$ cat src/rtl/neuron_pkg.sv
// Shared types and constants for the neuron datapath (Q4.12 data, Q16.24 accumulation).
package neuron_pkg;

    localparam int DATA_W = 16;
    localparam int FRAC_W = 12;
    localparam int ACC_W  = 40;

    localparam logic [15:0] Q412_MAX = 16'h7FFF;
    localparam logic [15:0] Q412_MIN = 16'h8000;

    typedef logic signed [15:0] q412_t;

    typedef enum logic [1:0] {
        IDLE  = 2'd0,
        ACCUM = 2'd1,
        SAT   = 2'd2,
        OUT   = 2'd3
    } mac_state_t;

endpackage

$ cat src/rtl/q412_round_sat.sv
// Combinational Q.24 accumulator to Q4.12 conversion: round half up, then saturate.
module q412_round_sat
    import neuron_pkg::*;
#(
    parameter int IN_W       = ACC_W,
    parameter int FRAC_SHIFT = FRAC_W
) (
    input  logic signed [IN_W-1:0] acc_in,
    output logic [15:0]            z_out
);

    localparam logic signed [IN_W:0] HALF =
        {{(IN_W - FRAC_SHIFT + 1){1'b0}}, 1'b1, {(FRAC_SHIFT - 1){1'b0}}};
    localparam logic signed [IN_W:0] MAX_EXT = {{(IN_W - 15){1'b0}}, Q412_MAX};
    localparam logic signed [IN_W:0] MIN_EXT = {{(IN_W - 15){1'b1}}, Q412_MIN};

    logic signed [IN_W:0] rounded;
    logic signed [IN_W:0] shifted;

    // One guard bit keeps the rounding add from wrapping at the top of the range.
    always_comb begin
        rounded = {acc_in[IN_W-1], acc_in} + HALF;
        shifted = rounded >>> FRAC_SHIFT;
        if (shifted > MAX_EXT) begin
            z_out = Q412_MAX;
        end else if (shifted < MIN_EXT) begin
            z_out = Q412_MIN;
        end else begin
            z_out = shifted[15:0];
        end
    end

endmodule

$ cat src/rtl/neuron_mac.sv
// Streamed multiply-accumulate producing the rounded, saturated Q4.12 pre-activation.
//
// state | meaning
// IDLE  | waiting for start; bias loaded into acc on start
// ACCUM | accepting (x, w) pairs until N_INPUTS have arrived
// SAT   | round/saturate acc into the z_out register
// OUT   | z_out presented with out_valid until out_ready
module neuron_mac
    import neuron_pkg::*;
#(
    parameter int N_INPUTS = 4
) (
    input  logic        clk,
    input  logic        rst_n,
    input  logic        start,
    input  logic [15:0] bias,
    input  logic        in_valid,
    output logic        in_ready,
    input  logic [15:0] x_in,
    input  logic [15:0] w_in,
    output logic        out_valid,
    input  logic        out_ready,
    output logic [15:0] z_out,
    output logic        busy
);

    localparam int CNT_W = (N_INPUTS > 1) ? $clog2(N_INPUTS) : 1;
    localparam logic [CNT_W-1:0] LAST_CNT = CNT_W'(N_INPUTS - 1);

    mac_state_t              state_q, state_d;
    logic signed [ACC_W-1:0] acc_q, acc_d;
    logic [CNT_W-1:0]        count_q, count_d;
    logic [15:0]             z_q, z_d;

    logic signed [31:0]      prod;
    logic signed [ACC_W-1:0] prod_ext;
    logic signed [ACC_W-1:0] bias_ext;
    q412_t                   z_rs;

    assign prod     = $signed(x_in) * $signed(w_in);
    assign prod_ext = {{(ACC_W - 32){prod[31]}}, prod};
    // Bias is Q4.12; shifting by FRAC_W aligns it with the Q.24 products.
    assign bias_ext = {{(ACC_W - DATA_W - FRAC_W){bias[15]}}, bias, {FRAC_W{1'b0}}};

    q412_round_sat #(
        .IN_W       (ACC_W),
        .FRAC_SHIFT (FRAC_W)
    ) u_round_sat (
        .acc_in (acc_q),
        .z_out  (z_rs)
    );

    always_ff @(posedge clk) begin
        if (!rst_n) begin
            state_q <= IDLE;
            acc_q   <= '0;
            count_q <= '0;
            z_q     <= '0;
        end else begin
            state_q <= state_d;
            acc_q   <= acc_d;
            count_q <= count_d;
            z_q     <= z_d;
        end
    end

    always_comb begin
        state_d = state_q;
        acc_d   = acc_q;
        count_d = count_q;
        z_d     = z_q;
        case (state_q)
            IDLE: begin
                if (start) begin
                    acc_d   = bias_ext;
                    count_d = '0;
                    state_d = ACCUM;
                end
            end
            ACCUM: begin
                if (in_valid) begin
                    acc_d   = acc_q + prod_ext;
                    count_d = count_q + CNT_W'(1);
                    if (count_q == LAST_CNT) begin
                        state_d = SAT;
                    end
                end
            end
            SAT: begin
                z_d     = z_rs;
                state_d = OUT;
            end
            OUT: begin
                if (out_ready) begin
                    state_d = IDLE;
                end
            end
            default: state_d = IDLE;
        endcase
    end

    assign in_ready  = (state_q == ACCUM);
    assign out_valid = (state_q == OUT);
    assign busy      = (state_q != IDLE);
    assign z_out     = z_q;

endmodule

$ cat config.mk
export PLATFORM = ihp-sg13g2
export DESIGN_NAME = neuron_mac
export DESIGN_NICKNAME = d
export VERILOG_FILES = /design/src/rtl/neuron_pkg.sv /design/src/rtl/q412_round_sat.sv /design/src/rtl/neuron_mac.sv
export SDC_FILE = /design/constraint.sdc
export NUM_CORES = 1
export LEC_CHECK = 0
export BUFFER_PORTS_ARGS = -buffer_cell sg13g2_buf_4
export CAP_MARGIN = 5
export CORE_ASPECT_RATIO = 0.6
export CORE_MARGIN = 35
export CORE_UTILIZATION = 35
export DETAILED_ROUTE_END_ITERATION = 8
export GPL_TIMING_DRIVEN = 0
export MAX_ROUTING_LAYER = Metal4
export PLACE_DENSITY_LB_ADDON = 0.05
export SLEW_MARGIN = 30
export SYNTH_ARGS = -nofsm -noshare
export SYNTH_HDL_FRONTEND = slang
export SYNTH_SLANG_ARGS = --single-unit
$ cat constraint.sdc
create_clock -name clk -period 5.4 [get_ports clk]
set_input_delay 1.08 -clock clk [delete_from_list [all_inputs] [get_ports clk]]
set_output_delay 1.08 -clock clk [all_outputs]
set_load 0.005 [all_outputs]
; ---- Yosys cells after proc, flatten, opt, wreduce, memory -nomap -nowiden
; Cells that the tools add are included.
[classes]
reduce_logical = 5
muxes = 13
magnitude_cmp = 2
eq_ne = 8
mul = 1
add_sub_neg = 3
[ops]
columns = operator, n
row1 = $mux W40, 2
row2 = $pmux W40 S2, 1
row3 = $add A40 B13 Y41 const B, 1
row4 = $add A40 B32 Y40, 1
row5 = $mul A16 B16 Y32, 1
row6 = $mux W16, 2
row7 = $gt A29 B16 Y1 const B, 1
row8 = $lt A29 B16 Y1 const B, 1
row9 = $mux W2, 6
row10 = $pmux W2 S4, 1
row11 = $eq A2 B2 Y1 const B, 3
row12 = $ne A2 B1 Y1 const B, 2
row13 = $ne A2 B2 Y1 const B, 2
row14 = $pmux W2 S2, 1
row15 = $reduce_and A4 Y1, 1
row16 = $reduce_bool A2 Y1, 2
row17 = $reduce_and A3 Y1, 1
row18 = $add A2 B1 Y2 const B, 1
row19 = $eq A2 B1 Y1 const B, 1
row20 = $logic_not A2 Y1, 1
[totals]
register_bits = 60
input_bits = 53
out_inout_bits = 19
wordCells = 36

; ---- Depth between registers and ports, before layout
; Gate-level depths: netlist of the first run.
[logic_depth]
depth_word = 4
depth_mapped = 32
ltp_nobuf = 24

; ---- Hierarchy
; A second synthesis of the first run with hierarchy kept.
[unflattened]
hier_cells = 3436
hier_area_um2 = 37261.2
[modules_own_cells]
columns = mod, cells_per_inst, n_inst, seq_area_each_um2, area_each_um2
row1 = neuron_mac, 3349, 1, 2939.3, 36325.1
row2 = q412_round_sat, 87, 1, 0.0, 936.1

; ---- Least setup slack after synthesis of the first run
; Ideal clock, no wire load.
[synth_path]
kind = input -> register
from = input w_in[1]
to = register acc_q[36]
path_stages = 30
t_arrival_ns = 4.257
path_slack_ns = 1.019
path_buffers = 6
required_ns = 5.276
cell_sequence = buf_8 -> xor2_1 -> xor2_1 -> buf_2 -> nand2_1 -> buf_4 -> o21ai_1 -> and3_1 -> buf_2 -> or3_1 -> and4_1 -> buf_2 -> or3_1 -> buf_1 -> nand2_1 -> xnor2_1 -> a21oi_1 -> a221oi_1 -> xor2_1 -> nor2_1 -> nand4_1 -> nand4_1 -> a21oi_2 -> a21oi_2 -> o21ai_1 -> o21ai_1 -> o21ai_1 -> and4_1 -> o21ai_1 -> a21oi_2
[synth_between]
elab_chain_len = 4
[synth_rtl]
columns = item, line_no
row1 = start: declaration, neuron_mac.sv:20  ; input logic [15:0] w_in,
row2 = $mul A16 B16 Y32, neuron_mac.sv:40  ; assign prod = $signed(x_in) * $signed(w_in);
row3 = $add A40 B32 Y40, neuron_mac.sv:82  ; acc_d = acc_q + prod_ext;
row4 = $mux W40, neuron_mac.sv:81  ; if (in_valid) begin
row5 = $pmux W40 S2, neuron_mac.sv:72  ; case (state_q)
row6 = end signal: assignment, neuron_mac.sv:56  ; acc_q <= '0;
row7 = end signal: assignment, neuron_mac.sv:61  ; acc_q <= acc_d;
row8 = end: declaration, neuron_mac.sv:31  ; logic signed [ACC_W-1:0] acc_q, acc_d;
; Every way passes these cells. The select of a mux whose other input is x is not followed.
; A chain may end at the register's enable or synchronous reset.

; ---- Worst setup path after layout of the first run
[layout_path]
from = input x_in[14]
to = register acc_q[35]
[layout_between]
elab_chain_len = 4
[layout_rtl]
columns = item, line_no
row1 = start: declaration, neuron_mac.sv:19  ; input logic [15:0] x_in,
row2 = $mul A16 B16 Y32, neuron_mac.sv:40
row3 = $add A40 B32 Y40, neuron_mac.sv:82
row4 = $mux W40, neuron_mac.sv:81
row5 = $pmux W40 S2, neuron_mac.sv:72
; Every way passes these cells. The select of a mux whose other input is x is not followed.

==> key figures, run 1 <==
Finish
  • # diodes: 0
  • Final instance area: ~46,000 sq um
  • # fillers: 7,268
  • Share of layout cells above drive strength 1: a little under an eighth
  • Multi-input gate area: ~31,000 sq um
  • Flip-flop and latch area: 2939 sq um
  • Area grow syn2layout: 18.11%
  • Final nets: ~4,200

Clocking
  • Clock root cell: buf_16
  • CTS tree: done
  • H-tree depth: 4
  • Worst skew pair latency: roughly 0.23 ns
  • Clk slew on worst S/H paths: about 0.02 ns
  • TritonCTS buffer count: 17
  • Worst-case clock buffer depth: 2
  • Post-CTS Hold Buffers: 0
  • # clock sinks: 60

Power
  • P_leak: about 4100 nW
  • Power per Cell Area: around 290 nW/um^2
  • Worst VDD drop: approximately 15,000 uV
  • Tot Pwr: about 13 mW

Worst setup path
  • Critical setup path kind: primary input to register
  • R2R cell count: 33
  • FF-to-FF End: acc_q[24]
  • Crit path max fanout: 8
  • Worst endpoint required time: 5.50 ns
  • Worst Setup Start Kind: primary input
  • Data arrival, critical path: roughly 5.3 ns
  • Worst reg2reg path startpoint: acc_q[12]
  • Reg2reg setup slack: between 1 and 1.5 ns
  • Critical path capture point type: register

Floorplan
  • Core Region: 108,400 sq um
  • # Taps: 0
  • Die area: between 150,000 and 200,000 sq um
  • I/O Pins: just over 70
  • Site row count: 67
  • Die height: approximately 330 microns
  • Initial Utilization: ~36%
  • DIE WIDTH: 498.5 microns

Place
  • GP Congestion: roughly 0.62
  • Hpwl dp: between 100,000 and 150,000 microns
  • DP Area: approximately 41,000 sq um
  • Worst slack at placement: -1.812 ns
  • IO buf count: 40

Yosys
  • Top-count cell post-synth: nand2_1
  • Mux cell area share after synthesis: under 10%
  • Most area-hungry cell type in the Yosys netlist: xnor2_1
  • Syn. warnings: 1
  • Largest family of logic cells by synthesized area: simple AND/OR/NAND/NOR gates
  • Library cells used by synthesis: 39
  • Seq/Total Area, Yosys: about 7.6%
  • Compound-Gate Fraction of Synth Area: between 20% and 30%
  • FF+latch count, synth: 60
  • Synth top cells by count: 508 x nand2_1, 497 x xnor2_1, 379 x o21ai_1
  • XOR/XNOR share of the synthesized area: approximately a quarter
  • Synthesized area per cell: between 10 and 15 sq um
  • Top-area cell type share of the netlist area: between 10% and 20%
  • Area of the mapped netlist: roughly 39,000 sq um
  • Synthesized-area fraction occupied by and/or/nand/nor cells: about a third
  • Syn Inst Count: roughly 3,600
  • Top post-synthesis cells by area: xnor2_1 19%, nand2_1 9.6%, o21ai_1 8.9%
  • Synth Flop Type: dfrbpq_1

Routing
  • Vias: approximately 26,000
  • WL per Instance: ~33 microns
  • Drt initial violations: 1,738
  • First-pass DRT Iterations: 5
  • Final ANT Viol Nets: 0
  • Routed WL: ~140,000 microns
  • Post-route DRC: 0
  • DR vias/cell: ~6.3

STA
  • Final period util: just under 100%
  • Max-fanout violation count: 1
  • Final Worst Setup Slack: ~0.17 ns
  • Slew @ Worst Pin: approximately 0.50 ns
  • Slew HR: approximately 80%
  • Fin. Hold Viols: 0
  • RSZ-0062 raised after global routing: yes
  • Hold_ws: 0.3212 ns
  • Maximum clock rate: 191.3 MHz
  • Setup Viol. Count Final: 0
  • Final Max Slew Viols: 0
  • Min Tclk post-route: approximately 5.2 ns
  • Clock Skew: 0.009329 ns

Outcome
  • Status: finished with violations
  • Failing checks: max-fanout violations

Global routing
  • Remaining global-route overflow: 0
  • Total track usage: 14.28%
  • Largest net degree at the start of global routing: 17
  • Initial antenna violation count: 0
  • First-pass GRT wire length: just under 200,000 microns
  • Vias in the first global route: between 20,000 and 30,000

Min path
  • Worst hold path startpoint: z_out[15]
  • Worst hold path type: register to register
  • Hold path endpoint: z_out[15]
  • Hold path depth: 2

Flow run
  • Max_cap viols: 0
[power by group]
part	internal, mW	switching (mW)
Sequential	0.738	0.0129
Clock	0.455	0.197
Combinational	4.97	7.00
[worst max-delay path by stage]
stage	start	depth (start not counted)	to	slack (ns)
after CTS	x_in[5]	33	acc_q[36]	-0.00002
after floorplan	w_in[1]	30	acc_q[36]	1.02
after global routing	w_in[3]	39	acc_q[24]	-0.04
after detailed placement	x_in[0]	31	acc_q[36]	-1.81
final	x_in[14]	28	acc_q[35]	0.17
after global placement	x_in[5]	27	acc_q[36]	-0.88
[timing repair]
item                                    in CTS  in global routing
gates cloned                                 0                  0
setup buffers                               77                163
resized for setup                           99                276
endpoints found under the setup margin      27                 19
pin swaps                                   47                214
[per-stage QoR]
step           std cells  setup TNS [ns]  utilization, %
6_report            4156               0           42.01
5_1_grt             4156        -0.08046           42.01
4_1_cts             3996     -0.00001599           39.51
3_5_place_dp        3899          -34.24           37.89
3_3_place_gp        3691          -10.47           36.49
2_1_floorplan       3651               0               -
[worst max-delay path, cell delays in order]
cell and delay, ns:
buf_2 0.11, buf_2 0.12, buf_2 0.13, buf_2 0.13
buf_2 0.15, buf_2 0.15, buf_2 0.16, a22oi_1 0.10
o21ai_1 0.22, xnor2_1 0.21, xor2_1 0.16, xnor2_1 0.22
xor2_1 0.27, xnor2_1 0.22, xnor2_1 0.15, xnor2_1 0.21
xor2_1 0.21, nand2_1 0.13, nor4_2 0.13, a21oi_2 0.10
buf_8 0.10, a21oi_2 0.09, o21ai_1 0.14, o21ai_1 0.16
buf_1 0.11, xnor2_1 0.10, o21ai_1 0.13, and2_1 0.11
[flip-flops by register name (all words and copies together), names as in the netlist]
signal / cells
z_out: 16
acc_q: 40
count_q: 2
state_q: 2
[layer usage]
| layer | track usage (%) | wire length [microns] | vias up | share of wire [%] |
|---|---|---|---|---|
| Metal1 | - | - | 13150 | - |
| Metal2 | 18.58 | 53810 | 12306 | 39 |
| Metal3 | 22.18 | 78650 | 841 | 57 |
| Metal4 | 0.1740 | 4656 | 0 | 3.4 |
| Metal5 | - | 0 | - | 0 |
[layout make-up]
| class | instances | share of cell area (%) |
|---|---|---|
| sequential | 60 | 6.453 |
| clock inverter | 4 | 0.04780 |
| timing repair buffer | 488 | 11.37 |
| clock buffer | 17 | 1.693 |
| buffer | 399 | 9.536 |
| tie | 60 | 0.9560 |
| inverter | 98 | 1.199 |
| multi-input combinational | 3030 | 68.75 |
[kinds of logic (layout without fill, tap and decap cells)]
group                  Yosys count  after routing
AO/OA/AOI/OAI                  918            918
flip-flops                      60             60
AND/OR/NAND/NOR               1463           1463
XOR/XNOR                       626            626
multiplexers                    23             23
other                            1             60
buffers and inverters          501           1006
[layout by cell type (no fill, tap or decap), types with 5 or more instances in the layout]
master      n
nand4_1    96
dfrbpq_1   60
a21oi_1   262
or4_1       7
buf_16     26
nor2_1    302
buf_8      95
buf_4     124
a21oi_2    22
nor3_2      5
nand2b_1   94
buf_2     160
nor2b_1    54
o21ai_1   379
xnor2_1   497
nor4_1     11
mux2_1     22
a221oi_1   56
a22oi_1   122
and3_1     20
and2_1     82
buf_1     499
xor2_1    129
nand3b_1   15
nand2_1   489
nand3_1    97
or2_1      55
nor2_2      9
a21o_1     74
and4_1     13
nor3_1     55
nand2_2    23
or3_1      22
tiehi      60
inv_1      97
nor4_2      6
Note: power is estimated with default switching activity, not from simulation.
==> inputs of run 2 (changes only) <==
- CELL_PAD_IN_SITES_DETAIL_PLACEMENT: default -> 1
- CELL_PAD_IN_SITES_GLOBAL_PLACEMENT: default -> 1
- REMOVE_ABC_BUFFERS: default -> 1
==> run 2 against run 1 <==
  * The run still ends with max-fanout violations unresolved
  * Via count fell by 1.7%
  * Critical path depth is 17 higher
  * Cell area decreased by 5.3%
  * Fmax fell by 3.0%
  * Clock-buffer cell count stayed put
  * Sequential share of layout area is 0.36 points higher
  * Sequential power grew 8.8%
  * First-iteration DRC count shrank 13%
  * Largest cell class unchanged
  * Highest routed layer unchanged
==> key figures, run 2 (same netlist as run 1, synthesis figures left out) <==
Place
  • Hpwl dp: about 110,000 microns
  • Dpl cells: about 3,700
  • IO buf count: 71
  • GP Congestion: 0.5753
  • Worst slack at placement: -1.787 ns

Floorplan
  • DIE WIDTH: around 500 microns
  • Die area: roughly 160,000 sq um
  • Initial Utilization: 35.56%
  • I/O Pins: 72
  • Die height: about 330 microns
  • Core Region: about 110,000 sq um
  • Site row count: 67
  • # Taps: 0

Clocking
  • H-tree depth: 4
  • CTS tree: done
  • Clock root cell: buf_16
  • Worst skew pair latency: 0.24 ns
  • # clock sinks: 60
  • Clk slew on worst S/H paths: 0.03 ns
  • Worst-case clock buffer depth: 2
  • Post-CTS Hold Buffers: 0
  • TritonCTS buffer count: 17

Outcome
  • Status: finished with violations
  • Failing checks: max-fanout violations

Finish
  • Most frequent cells in the layout: 497 x xnor2_1, 489 x nand2_1, 431 x buf_1, 379 x o21ai_1, 296 x nor2_1
  • Reg with most FFs: acc_q
  • Commonest non-fill, non-tap cell in the layout: xnor2_1
  • # fillers: 8,546
  • # diodes: 0
  • Area grow syn2layout: 11.88%
  • Flip-flop and latch area: roughly 2900 sq um
  • Multi-input gate area: 31,360 sq um
  • Fin cells: between 3,000 and 4,000
  • Max reg flops: 40
  • Share of layout cells above drive strength 1: roughly 9.9%
  • Final nets: approximately 4,000

Min path
  • Worst hold path type: register to register
  • Hold path endpoint: z_out[15]
  • Hold path depth: 2
  • Worst hold path startpoint: z_out[15]

Routing
  • Drt initial violations: between 1,500 and 2,000
  • Routed WL: between 100,000 and 150,000 microns
  • Final ANT Viol Nets: 0
  • WL per Instance: approximately 34 microns
  • First-pass DRT Iterations: 5
  • DR vias/cell: ~6.5
  • Vias: ~26,000
  • Post-route DRC: 0

STA
  • Final Worst Setup Slack: 0.009422 ns
  • Final Max Slew Viols: 0
  • Fin. Hold Viols: 0
  • Final period util: about 100%
  • Min Tclk post-route: 5.391 ns
  • Max-fanout violation count: 1
  • Slew HR: approximately three quarters
  • Maximum clock rate: roughly 190 MHz
  • Clock Skew: around 0.014 ns
  • Setup Viol. Count Final: 0
  • Slew @ Worst Pin: around 0.63 ns

Power
  • P_leak: around 3900 nW
  • Worst VDD drop: 14,700 uV
  • Power per Cell Area: roughly 300 nW/um^2

Worst setup path
  • Worst reg2reg path startpoint: acc_q[0]
  • Crit path max fanout: 8
  • Critical setup path kind: primary input to register
  • Critical path capture point type: register
  • Reg2reg setup slack: between 0.9 and 1 ns
  • Slowest stage delay, CP: ~0.2 ns
  • Worst endpoint required time: roughly 5.5 ns
  • R2R cell count: 44
  • Slowest library cell on the worst path: xor2_1
  • Worst Setup Start Kind: primary input
  • FF-to-FF End: acc_q[10]
  • Data arrival, critical path: 5.49 ns
  • Most frequent CP cell: buf_1

Global routing
  • Total track usage: between 10% and 20%
  • Vias in the first global route: between 20,000 and 30,000
  • Largest net degree at the start of global routing: 17
  • Initial antenna violation count: 0
  • Remaining global-route overflow: 0
  • First-pass GRT wire length: around 190,000 microns

Flow run
  • Max_cap viols: 0
## run 2: cell count changes in the layout (fill, tap and decap cells not counted), moves of 7 or more
cell and delta:
buf_1 -68, buf_16 -7, buf_2 -44, buf_4 +7, buf_8 -57
## run 2: layout make-up
cell class	count	area share [%]
clock buffer	17	1.787
inverter	98	1.266
sequential	60	6.812
multi-input combinational	3030	72.69
tie	60	1.009
timing repair buffer	718	16.38
clock inverter	4	0.05046
## run 2: layer usage
layer   GRT usage [%]  part of all wire [%]  wire length, microns
Metal4         0.3027                   3.4                  4536
Metal3          18.57                    50                 66850
Metal2          21.59                    47                 63620
Metal5              -                     0                     0
## run 2: how the worst max path moves through the flow
stage	startpoint	endpoint	slack, ns	depth (start not counted)
after floorplan	x_in[15]	acc_q[36]	0.20	21
after global placement	x_in[15]	acc_q[36]	-2.73	21
after detailed placement	w_in[0]	acc_q[35]	-1.79	29
after CTS	x_in[3]	acc_q[28]	0.003	31
after global routing	w_in[2]	acc_q[10]	-0.28	46
final	x_in[4]	acc_q[10]	0.009	45
## run 2: critical path, delay by kind of cell
kind	cells	cell delay, ns
buffers and inverters	29	2.35
and+or+nand+nor	6	0.62
AOI/OAI and AO/OA	3	0.32
xor gates and xnor gates	7	1.12
## run 2: power by group
group / switching, mW / total, mW / internal (mW)
clock network: 0.236 / 0.696 / 0.456
registers: 0.0778 / 0.817 / 0.739
logic: 6.61 / 11.3 / 4.66
## run 2: repair_timing
action | in CTS | in global routing
pin swaps | 65 | 198
setup buffers | 91 | 226
gates resized for setup | 113 | 242
setup endpoints to repair | 27 | 16
## run 2: through the flow
step	util [%]	cell area (sq um)	hold slack [ns]	TNS (ns)	power, mW
5_1_grt	39.79	43150	0.3360	-0.8143	13.86
3_3_place_gp	33.17	35970	0.3031	-48.27	10.06
3_5_place_dp	35.54	38530	0.3015	-33.36	10.47
2_1_floorplan	-	34940	0.2873	0	7.943
6_report	39.79	43150	0.3089	0	12.79
4_1_cts	37.11	40240	0.3102	0	11.72
